===== src/rtl/bus_src_mux_pipe.sv =====
// B-bus source multiplexer with valid/ready handshake, a registered output
// stage and a one-entry skid buffer. Invalid selects still produce a beat
// (last good value or zero), pulse sel_err and bump a saturating counter.
module bus_src_mux_pipe #(
  parameter int unsigned DATA_W          = 32,
  parameter int unsigned NUM_SRC         = 20,
  parameter int unsigned SEL_W           = 5,
  parameter bit          HOLD_ON_INVALID = 1'b1
) (
  input  logic                      clk,
  input  logic                      rst_n,
  input  logic                      req_valid,
  output logic                      req_ready,
  input  logic [SEL_W-1:0]          req_sel,
  input  logic [NUM_SRC*DATA_W-1:0] src_data,
  output logic                      bus_valid,
  input  logic                      bus_ready,
  output logic [DATA_W-1:0]         bus_out,
  output logic                      sel_err,
  output logic [7:0]                err_count
);

  logic              skid_full;
  logic [DATA_W-1:0] skid_data;
  logic [DATA_W-1:0] last_good;
  logic [DATA_W-1:0] sel_data;
  logic [DATA_W-1:0] beat;
  logic              sel_ok;
  logic              accept;
  logic              out_free;

  // Ready depends only on stored state, never on bus_ready.
  assign req_ready = !skid_full;
  assign accept    = req_valid && req_ready;
  assign out_free  = !bus_valid || bus_ready;
  assign sel_ok    = (32'(req_sel) < NUM_SRC);

  // Source mux; indices beyond NUM_SRC read as zero and are replaced below.
  always_comb begin
    sel_data = '0;
    for (int unsigned i = 0; i < NUM_SRC; i++) begin
      if (req_sel == SEL_W'(i)) sel_data = src_data[i*DATA_W +: DATA_W];
    end
  end

  // Beat value for this accept, including the invalid-select substitution.
  always_comb begin
    beat = sel_data;
    if (!sel_ok) beat = HOLD_ON_INVALID ? last_good : '0;
  end

  // Output register and skid buffer; skid always drains ahead of new accepts.
  always_ff @(posedge clk or negedge rst_n) begin
    if (!rst_n) begin
      bus_valid <= 1'b0;
      bus_out   <= '0;
      skid_full <= 1'b0;
      skid_data <= '0;
    end else if (out_free) begin
      if (skid_full) begin
        bus_valid <= 1'b1;
        bus_out   <= skid_data;
        skid_full <= accept;
        if (accept) skid_data <= beat;
      end else if (accept) begin
        bus_valid <= 1'b1;
        bus_out   <= beat;
      end else begin
        bus_valid <= 1'b0;
      end
    end else if (accept) begin
      skid_full <= 1'b1;
      skid_data <= beat;
    end
  end

  // Last good value follows accepted valid selects in acceptance order.
  always_ff @(posedge clk or negedge rst_n) begin
    if (!rst_n) begin
      last_good <= '0;
    end else if (accept && sel_ok) begin
      last_good <= sel_data;
    end
  end

  // Error pulse and saturating counter, driven by the accept event only.
  always_ff @(posedge clk or negedge rst_n) begin
    if (!rst_n) begin
      sel_err   <= 1'b0;
      err_count <= '0;
    end else begin
      sel_err <= accept && !sel_ok;
      if (accept && !sel_ok && (err_count != 8'hFF)) err_count <= err_count + 8'd1;
    end
  end

endmodule


===== config.mk =====
export PLATFORM = ihp-sg13g2
export DESIGN_NAME = bus_src_mux_pipe
export DESIGN_NICKNAME = d
export VERILOG_FILES = /design/src/rtl/bus_src_mux_pipe.sv
export SDC_FILE = /design/constraint.sdc
export NUM_CORES = 1
export LEC_CHECK = 0
export ABC_CLOCK_PERIOD_IN_PS = 1450
export BUFFER_PORTS_ARGS = -buffer_cell sg13g2_buf_2
export CORE_ASPECT_RATIO = 0.5
export CORE_MARGIN = 20
export CORE_UTILIZATION = 48
export CTS_CLUSTER_DIAMETER = 150
export DETAILED_ROUTE_END_ITERATION = 8
export HOLD_SLACK_MARGIN = 0.08
export PLACE_DENSITY = 0.86
export SLEW_MARGIN = 40
export SYNTH_ARGS = -nofsm -noshare
export SYNTH_HDL_FRONTEND = slang
export SYNTH_SLANG_ARGS = --single-unit

===== constraint.sdc =====
create_clock -name clk -period 1.45 [get_ports clk]
set_input_delay 0.29 -clock clk [delete_from_list [all_inputs] [get_ports clk]]
set_output_delay 0.29 -clock clk [all_outputs]
set_load 0.01 [all_outputs]

==> results of run 1 <==
## synthesized netlist by cell type
| master | instances | area, um2 |
|---|---|---|
| nand3b_1 | 7 | 88.91 |
| nor3_1 | 34 | 308.4 |
| nor4_2 | 12 | 261.3 |
| buf_16 | 8 | 362.9 |
| nor2b_1 | 17 | 154.2 |
| o21ai_1 | 74 | 671.3 |
| or3_2 | 1 | 14.52 |
| buf_2 | 32 | 290.3 |
| nor3_2 | 12 | 196.0 |
| mux4_1 | 7 | 266.7 |
| and3_1 | 35 | 444.5 |
| nand3_1 | 60 | 544.3 |
| dfrbpq_1 | 107 | 5242 |
| nand2b_1 | 37 | 335.7 |
| a221oi_1 | 36 | 522.5 |
| or2_1 | 3 | 27.22 |
| nor2_2 | 12 | 130.6 |
| xor2_1 | 4 | 58.06 |
| buf_8 | 26 | 613.3 |
| and4_1 | 35 | 508.0 |
| a21oi_1 | 67 | 607.8 |
| a22oi_1 | 176 | 1909 |
| buf_4 | 30 | 435.5 |
| a21oi_2 | 1 | 14.52 |
| nand2_1 | 103 | 747.5 |
| or3_1 | 2 | 25.40 |
| a21o_1 | 13 | 165.1 |
| nor2_1 | 40 | 290.3 |
| nor4_1 | 3 | 32.66 |
| or4_1 | 5 | 72.58 |
| nand2_2 | 2 | 21.77 |
| xnor2_1 | 2 | 29.03 |
| buf_1 | 28 | 203.2 |
| nand4_1 | 47 | 511.7 |
| inv_1 | 66 | 359.3 |
| and2_1 | 19 | 172.4 |
| nor2b_2 | 3 | 38.10 |
| mux2_1 | 121 | 2195 |
## timing repair
item / CTS / global route
gates resized for setup: 43 / 72
endpoints found under the setup margin: 78 / 86
hold buffers: 0 / 0
endpoints found under the hold margin: 0 / 0
pin swaps: 36 / 87
setup buffers: 19 / 42
## registers in the layout, summed over array words and instances (netlist names)
signal,count
last_good,32
err_count,8
sel_err,1
bus_valid,1
skid_data,32
bus_out,32
skid_full,1
## worst max-delay path by stage
stage / startpoint / to / depth (start not counted)
floorplan: req_sel[1] / bus_out[16] / 9
global placement: req_sel[0] / bus_out[19] / 9
detailed placement: req_sel[0] / bus_out[19] / 9
CTS: req_sel[3] / bus_out[8] / 11
global route: req_sel[2] / last_good[16] / 13
finish: req_sel[2] / bus_out[27] / 13
## area by class of cell
cell class / count / area (um2) / share of cell area
Clock buffer: 17 / 771.1 / 0.02601
Sequential cell: 107 / 5242 / 0.1768
Timing Repair Buffer: 1146 / 11710 / 0.3948
Multi-Input combinational cell: 990 / 11540 / 0.3893
Clock inverter: 5 / 27.22 / 0.0009179
Inverter: 66 / 361.1 / 0.01218
## worst register-to-register path: stages, from the launching register on
cell and delay (ns):
dfrbpq_1 0.25, nor2b_1 0.17, nand3b_1 0.23, buf_2 0.19, buf_1 0.18, a21oi_1 0.11, a22oi_1 0.07
## kinds of logic (layout without fill, tap and decap cells)
| family | count (synthesis) | count (layout) | synth area share |
|---|---|---|---|
| compound gates | 367 | 367 | 0.2062 |
| xor+xnor | 6 | 6 | 0.004615 |
| buf+inv | 190 | 1234 | 0.1200 |
| simple gates | 489 | 489 | 0.2610 |
| mux | 128 | 128 | 0.1305 |
| flops | 107 | 107 | 0.2778 |
## power groups by stage
stage / clock network [mW] / logic (mW) / registers (mW)
finish: 2.54 / 3.37 / 5.25
global route: 2.66 / 3.49 / 5.29
CTS: 2.54 / 3.09 / 5.24
detailed placement: 0 / 3.01 / 5.26
global placement: 0 / 2.93 / 5.22
floorplan: 0 / 1.33 / 5.20
## layer usage
layer | share of wire | wire length, um | global-route usage
Metal2 | 0.39 | 43560 | 0.5106
Metal4 | 0.16 | 18210 | 0.04198
Metal5 | 0.045 | 5006 | 0.01892
Metal3 | 0.40 | 45130 | 0.3644
==> flow_summary.yaml, run 1 <==
worst_setup_path:
  path_buf_inv: 7
  cp_data_required_time_ns: 1.55
  cp_slowest_cell: "nand4_1"
  timing.reg2reg.setup_slack_ns: 0.12
  critPathTopFamily: "buffers and inverters"
  path_class: "in2reg"
  cpMostUsedCell: "buf_1"
  regToRegStartpoint: "skid_full"
  worstPathArrival_ns: 1.69
  reg2reg_to: "skid_data[19]"
  path_cells: "buf_16 -> buf_16 -> buf_1 -> buf_1 -> nor2b_2 -> buf_8 -> buf_1 -> and3_1 -> a22oi_1 -> nand4_1 -> buf_2 -> nand3b_1 -> a21o_1"
  cpPeakStageDelay_ns: 0.20
  r2r_cells: 6
  path_max_fanout: 7
  startpoint_type: "primary input"
  end_kind: "flop"
sta:
  slew_headroom: 0.8803
  fin_skew_ns: 0.007945
  period_share: 1.091
  timing.hold.ws_ns: 0.2969
  max_freq_mhz: 632.3
  drv_fanout: 1
  hold_viol: 0
  fin_ws_ns: -0.1316
  period_minus_slack_ns: 1.582
  setup_tns_ns: -4.068
  rsz0062_at_grt: "yes"
  tightest_slew_ns: 0.3001
  slew_violations: 0
  setup-violations-final: 84
cts:
  h-tree-depth: 4
  clockBufferDepth: 2
  clk_latency_ns: 0.22
  clock-sinks: 107
  cts_tree: "built"
  path_clk_slew_ns: 0.03
  numCtsBuffers: 17
  root_buffer: "buf_16"
worst_hold_path:
  holdPathStages: 2
  hold_class: "reg2reg"
  holdPathEnd: "bus_out[4]"
  min_from: "bus_out[4]"
drt:
  wirelength_mm: 111.9
  drt_iter0_markers: 2788
  drt.antenna.violating_nets: 0
  viasPerCell: 7.675
  firstDrtPassIters: 5
  vias: 17891
  routedWlPerCell_um: 48.01
  drc: 0
logic_synthesis:
  postSynthCellCount: 1287
  yosys_register_bits: 107
  syn_area_um2: 18880
  synth_nets: 1936
  synth_cell_types: 38
  yosysWarnings: 1
  synth_seq_area_share: 0.2778
  avgSynthCellArea_um2: 14.67
power_and_ir_drop:
  power_mw: 11.16
  p_per_area_nw_per_um2: 376.5
  combPwrFrac: 0.302
  power_frac_seq: 0.470
  p_int_mw: 8.294
  switching_share: 0.2571
  p_clk_frac: 0.228
  vdd_drop_max_mv: 6.416
  power_switching_mw: 2.870
  p_leak_nw: 859.8
finish:
  fin_area_um2: 29650
  finalNonFillerCells: 2331
  n_antenna_cell: 0
  final_common_cell: "buf_2"
  fin_util: 0.7786
  drive_gt1_frac: 0.4380
  final_cell_mix: "783 x buf_2, 227 x buf_1, 176 x a22oi_1, 120 x mux2_1, 107 x dfrbpq_1"
  synthToLayoutAreaGrowth_pct: 57.06
  fin_nets: 2977
  n_fill_cell: 1432
floorplanning:
  die_w_um: 320.5
  dieHeight_um: 180.2
  start_util: 0.4958
  die_area_um2: 57760
  taps: 0
  fp-row-count: 36
  core_region_area_um2: 38080
  ios: 692
flow_run:
  drv_cap: 0
placed_design:
  portBuffers: 691
  dp_hpwl_mm: 91.24
  routabilityCongestion: 0.7464
  placed_area_um2: 27630
  place_ws_ns: -0.4068
  dp_cells: 2252
global_route:
  antenna_found_initial: 0
  grt_max_degree: 17
  grt_pass1_wl_mm: 142.2
  first_global_vias: 15718
  grt_use_total: 0.2298
  overflow: 0
status:
  outcome: "finished with violations"
  violations: "fanout limit, setup timing"
Power figures use the tool's default switching activity.
==> run 2: changes to the inputs <==
CORE_UTILIZATION = 41   (was 48)
PLACE_DENSITY = 0.75   (was 0.86)
SETUP_SLACK_MARGIN = 0.3   (was unset)
SKIP_LAST_GASP = 1   (was unset)
==> run 2 against run 1 <==
Utilization decreased by 4.3 points. First-iteration DRC count rose by 12%. Largest cell class unchanged. Sequential power about the same. Largest power group unchanged. The run still ends with fanout limit, setup timing unresolved.
==> flow_summary.yaml, run 2 (same netlist as run 1, synthesis figures left out) <==
finish:
  final_cell_mix: "815 x buf_2, 226 x buf_1, 176 x a22oi_1, 121 x mux2_1, 121 x buf_8"
  largestRegisters: "bus_out (32), last_good (32), skid_data (32)"
  multiInputGateArea_um2: 11670
  synthToLayoutAreaGrowth_pct: 73.98
  finalNonFillerCells: 2437
  fin_util: 0.7356
  n_antenna_cell: 0
  final_common_cell: "buf_2"
  fin_nets: 3083
  drive_gt1_frac: 0.4789
  fin_area_um2: 32850
  layout.area.seq_um2: 5242
  n_fill_cell: 1775
placed_design:
  dp_hpwl_mm: 92.50
  place_ws_ns: -0.4770
  placed_area_um2: 27780
  routabilityCongestion: 0.7028
  portBuffers: 691
  dp_cells: 2260
status:
  outcome: "finished with violations"
  violations: "fanout limit, setup timing"
floorplanning:
  die_area_um2: 65850
  fp-row-count: 39
  die_w_um: 343.5
  start_util: 0.4228
  dieHeight_um: 191.7
  ios: 692
  core_region_area_um2: 44650
  taps: 0
drt:
  viasPerCell: 7.481
  drt.antenna.violating_nets: 0
  routedWlPerCell_um: 49.30
  wl_metal4_mm: 17.94
  wl_metal3_mm: 49.18
  wirelength_mm: 120.1
  drt_iter0_markers: 3112
  vias: 18230
  metal2_length_mm: 47.12
  firstDrtPassIters: 5
  drc: 0
global_route:
  grt_max_degree: 17
  grt_pass1_wl_mm: 148.2
  first_global_vias: 16542
  overflow: 0
  grt_use_total: 0.2113
  antenna_found_initial: 0
sta:
  setup-violations-final: 88
  hold_viol: 0
  timing.hold.ws_ns: 0.2892
  max_freq_mhz: 617.6
  period_share: 1.117
  fin_skew_ns: 0.008989
  tightest_slew_ns: 0.3354
  rsz0062_at_grt: "yes"
  setup_tns_ns: -5.467
  period_minus_slack_ns: 1.619
  fin_ws_ns: -0.1692
  slew_violations: 0
  drv_fanout: 1
  slew_headroom: 0.8662
power_and_ir_drop:
  p_leak_nw: 1144
  p_per_area_nw_per_um2: 353.8
  vdd_drop_max_mv: 8.039
  power_mw: 11.62
cts:
  path_clk_slew_ns: 0.03
  cts_tree: "built"
  h-tree-depth: 4
  clk_latency_ns: 0.22
  numCtsBuffers: 17
  clock-sinks: 107
  root_buffer: "buf_16"
  clockBufferDepth: 2
  hold_buffers: 0
worst_setup_path:
  end_kind: "flop"
  worstPathArrival_ns: 1.71
  path_class: "in2reg"
  cp_data_required_time_ns: 1.54
  startpoint_type: "primary input"
  path_max_fanout: 6
flow_run:
  drv_cap: 0
worst_hold_path:
  hold_class: "reg2reg"
run 2: cell types whose count changed in the layout (fill, tap and decap cells not counted), sizes merged:
cell  before   now
buf     1163  1269
run 2: final timing paths:
kind / from / endpoint / slack [ns] / cells after the start
setup / recovery: req_sel[0] / bus_out[0] / -0.17 / 12
hold / removal: skid_data[17] / skid_data[17] / 0.29 / 2
setup reg to reg: skid_full / skid_data[7] / 0.18 / 7
hold reg to reg: skid_data[17] / skid_data[17] / 0.29 / 2
max in group asynchronous: rst_n / skid_data[2] / 0.64 / 3
min in group asynchronous: rst_n / last_good[15] / 0.34 / 1
run 2: routing by layer:
layer / vias to the layer above / global-route usage / part of all wire
Metal1: 7234 / - / -
Metal2: 8300 / 0.4585 / 0.39
Metal3: 2288 / 0.3429 / 0.41
Metal4: 408 / 0.03256 / 0.15
Metal5: - / 0.02406 / 0.049
run 2: timing repair:
action	4_1_cts	5_1_grt
setup buffers	103	52
pin swaps	126	130
resized for setup	231	113
cloned	0	0
endpoints found under the setup margin	105	105
run 2: final cells by class:
class,count,share of cell area
clock buffer,17,0.02348
multi-input combinational,990,0.3552
clock inverter,5,0.0008286
sequential,107,0.1596
inverter,66,0.01127
timing repair buffer,1252,0.4496
run 2: report_power, final:
group / switching [mW] / internal, mW / total (mW)
clock network: 0.862 / 1.70 / 2.56
logic: 1.80 / 2.02 / 3.82
registers: 0.323 / 4.91 / 5.23
total: 2.98 / 8.64 / 11.6
run 2: worst max-delay path, cell delays in order:
cell	delay [ns]
buf_16	0.07
buf_16	0.07
nor2b_2	0.08
buf_2	0.10
buf_8	0.08
buf_1	0.07
and3_1	0.08
a221oi_1	0.17
nand4_1	0.37
buf_4	0.18
nor3_2	0.08
o21ai_1	0.06
==> run 3: changes to the inputs <==
SKIP_LAST_GASP = unset   (was 1)
==> run 3 against run 2 <==
The flow still finishes with violations (fanout limit, setup timing). Power grew 0.39%. Clock skew rose by 0.0021 ns. Critical path type unchanged. Die area unchanged. Critical endpoint is now skid_data[0]. Critical path depth is 1 lower. Non-clock buffer count grew 4. Clock-buffer cell count unchanged.
==> flow_summary.yaml, run 3 (same netlist as run 1, synthesis figures left out) <==
worst_setup_path:
  timing.reg2reg.setup_slack_ns: 0.23
  startpoint_type: "primary input"
  worstPathArrival_ns: 1.78
  cp_data_required_time_ns: 1.53
  path_max_fanout: 7
  reg2reg_to: "skid_data[7]"
  cpPeakStageDelay_ns: 0.35
  cp_slowest_cell: "nand4_1"
  path_cells: "buf_16 -> or2_1 -> buf_2 -> buf_8 -> buf_1 -> o21ai_1 -> a221oi_1 -> nand4_1 -> buf_4 -> nor2_2 -> a21oi_2"
  path_class: "in2reg"
  r2r_cells: 7
  regToRegStartpoint: "skid_full"
  end_kind: "flop"
global_route:
  grt_max_degree: 17
  antenna_found_initial: 0
  overflow: 0
  globalRoutemetal2Util: 0.4681
  metal4_usage: 0.04037
  first_global_vias: 16618
  grtUsagemetal3: 0.3553
  grt_pass1_wl_mm: 151.7
  grt_use_total: 0.2160
  grt.busiest_layer: "Metal2"
drt:
  drc: 0
  wl_metal3_mm: 49.43
  wl_metal4_mm: 19.81
  routedWlPerCell_um: 50.07
  vias: 18555
  metal2_length_mm: 47.39
  viasPerCell: 7.601
  wirelength_mm: 122.2
  drt.antenna.violating_nets: 0
  drt_iter0_markers: 3173
  firstDrtPassIters: 6
sta:
  fin_ws_ns: -0.2469
  period_share: 1.170
  max_freq_mhz: 589.3
  drv_fanout: 1
  timing.hold.ws_ns: 0.2896
  slew_violations: 0
  rsz0062_at_grt: "yes"
  tightest_slew_ns: 0.3481
  slew_headroom: 0.8612
  period_minus_slack_ns: 1.697
  setup-violations-final: 85
  fin_skew_ns: 0.01105
  hold_viol: 0
power_and_ir_drop:
  p_clk_frac: 0.220
  combPwrFrac: 0.330
  p_leak_nw: 1146
  p_per_area_nw_per_um2: 354.3
  vdd_drop_max_mv: 12.68
  power_switching_mw: 3.021
  p_int_mw: 8.644
  power_frac_seq: 0.449
  switching_share: 0.2589
finish:
  finalNonFillerCells: 2441
  fin_nets: 3087
  n_antenna_cell: 0
  final_common_cell: "buf_2"
  drive_gt1_frac: 0.4834
  n_fill_cell: 1746
  fin_util: 0.7374
  largestRegisters: "bus_out (32), last_good (32), skid_data (32)"
  synthToLayoutAreaGrowth_pct: 74.40
  final_cell_mix: "818 x buf_2, 226 x buf_1, 176 x a22oi_1, 128 x buf_8, 121 x mux2_1"
worst_hold_path:
  holdPathStages: 2
  min_from: "skid_data[17]"
  hold_class: "reg2reg"
  holdPathEnd: "skid_data[17]"
cts:
  clk_latency_ns: 0.22
  clock-sinks: 107
  hold_buffers: 0
  h-tree-depth: 4
  root_buffer: "buf_16"
  path_clk_slew_ns: 0.03
  numCtsBuffers: 17
  cts_tree: "built"
  clockBufferDepth: 2
placed_design:
  dp_cells: 2260
  routabilityCongestion: 0.7028
  dp_hpwl_mm: 92.50
  place_ws_ns: -0.4770
  portBuffers: 691
floorplanning:
  core_region_area_um2: 44650
  die_area_um2: 65850
  fp-row-count: 39
  start_util: 0.4228
  taps: 0
  ios: 692
  dieHeight_um: 191.7
  die_w_um: 343.5
status:
  violations: "fanout limit, setup timing"
  outcome: "finished with violations"
flow_run:
  drv_cap: 0
run 3: worst max-delay path by stage:
stage	cells past startpoint	startpoint	slack (ns)	endpoint
after floorplan	9	req_sel[2]	0.12	bus_out[8]
after global placement	10	req_sel[2]	-0.45	bus_out[0]
after detailed placement	10	req_sel[2]	-0.48	skid_data[0]
after CTS	12	req_sel[0]	-0.07	skid_data[0]
after global routing	11	req_sel[3]	-0.26	skid_data[0]
final	11	req_sel[2]	-0.25	skid_data[0]
run 3: per-layer routing:
metal / share of wire / vias to the layer above
Metal1: - / 7246
Metal2: 0.39 / 8434
Metal3: 0.40 / 2457
Metal4: 0.16 / 418
Metal5: 0.046 / -
run 3: area by class of cell:
class | count | area (um2) | share of cell area
clock inverter | 5 | 27.22 | 0.0008266
timing repair buffer | 1256 | 14810 | 0.4498
multi-input combinational | 990 | 11700 | 0.3554
inverter | 66 | 370.1 | 0.01124
clock buffer | 17 | 771.1 | 0.02342
sequential | 107 | 5244 | 0.1593
run 3: critical path: cells and delay by family:
| family | cells | cell delay (ns) |
|---|---|---|
| buffers and inverters | 5 | 0.55 |
| and+or+nand+nor | 3 | 0.53 |
| AOI/OAI and AO/OA | 3 | 0.40 |
run 3: power groups by stage:
| stage | combinational (mW) | sequential (mW) | clock (mW) |
|---|---|---|---|
| final | 3.85 | 5.24 | 2.57 |
| after global routing | 3.97 | 5.29 | 2.68 |
| after CTS | 3.45 | 5.22 | 2.56 |
| after detailed placement | 3.03 | 5.24 | 0 |
| after global placement | 2.97 | 5.23 | 0 |
| after floorplan | 1.41 | 5.21 | 0 |
run 3: through the flow:
stage               setup TNS [ns]  cell area [um2]  power [mW]
floorplan                        0            19520       6.618
detailed placement          -32.29            27780       8.270
CTS                        -0.1737            31690       11.23
global route                -6.085            32920       11.95
finish                      -5.310            32920       11.67
global placement            -27.93            27780       8.198
run 3: what timing repair did:
item	4_1_cts	5_1_grt
setup buffers	103	56
gates resized for setup	248	109
hold endpoints to repair	0	0
setup endpoints to repair	105	105
pin swaps	139	160
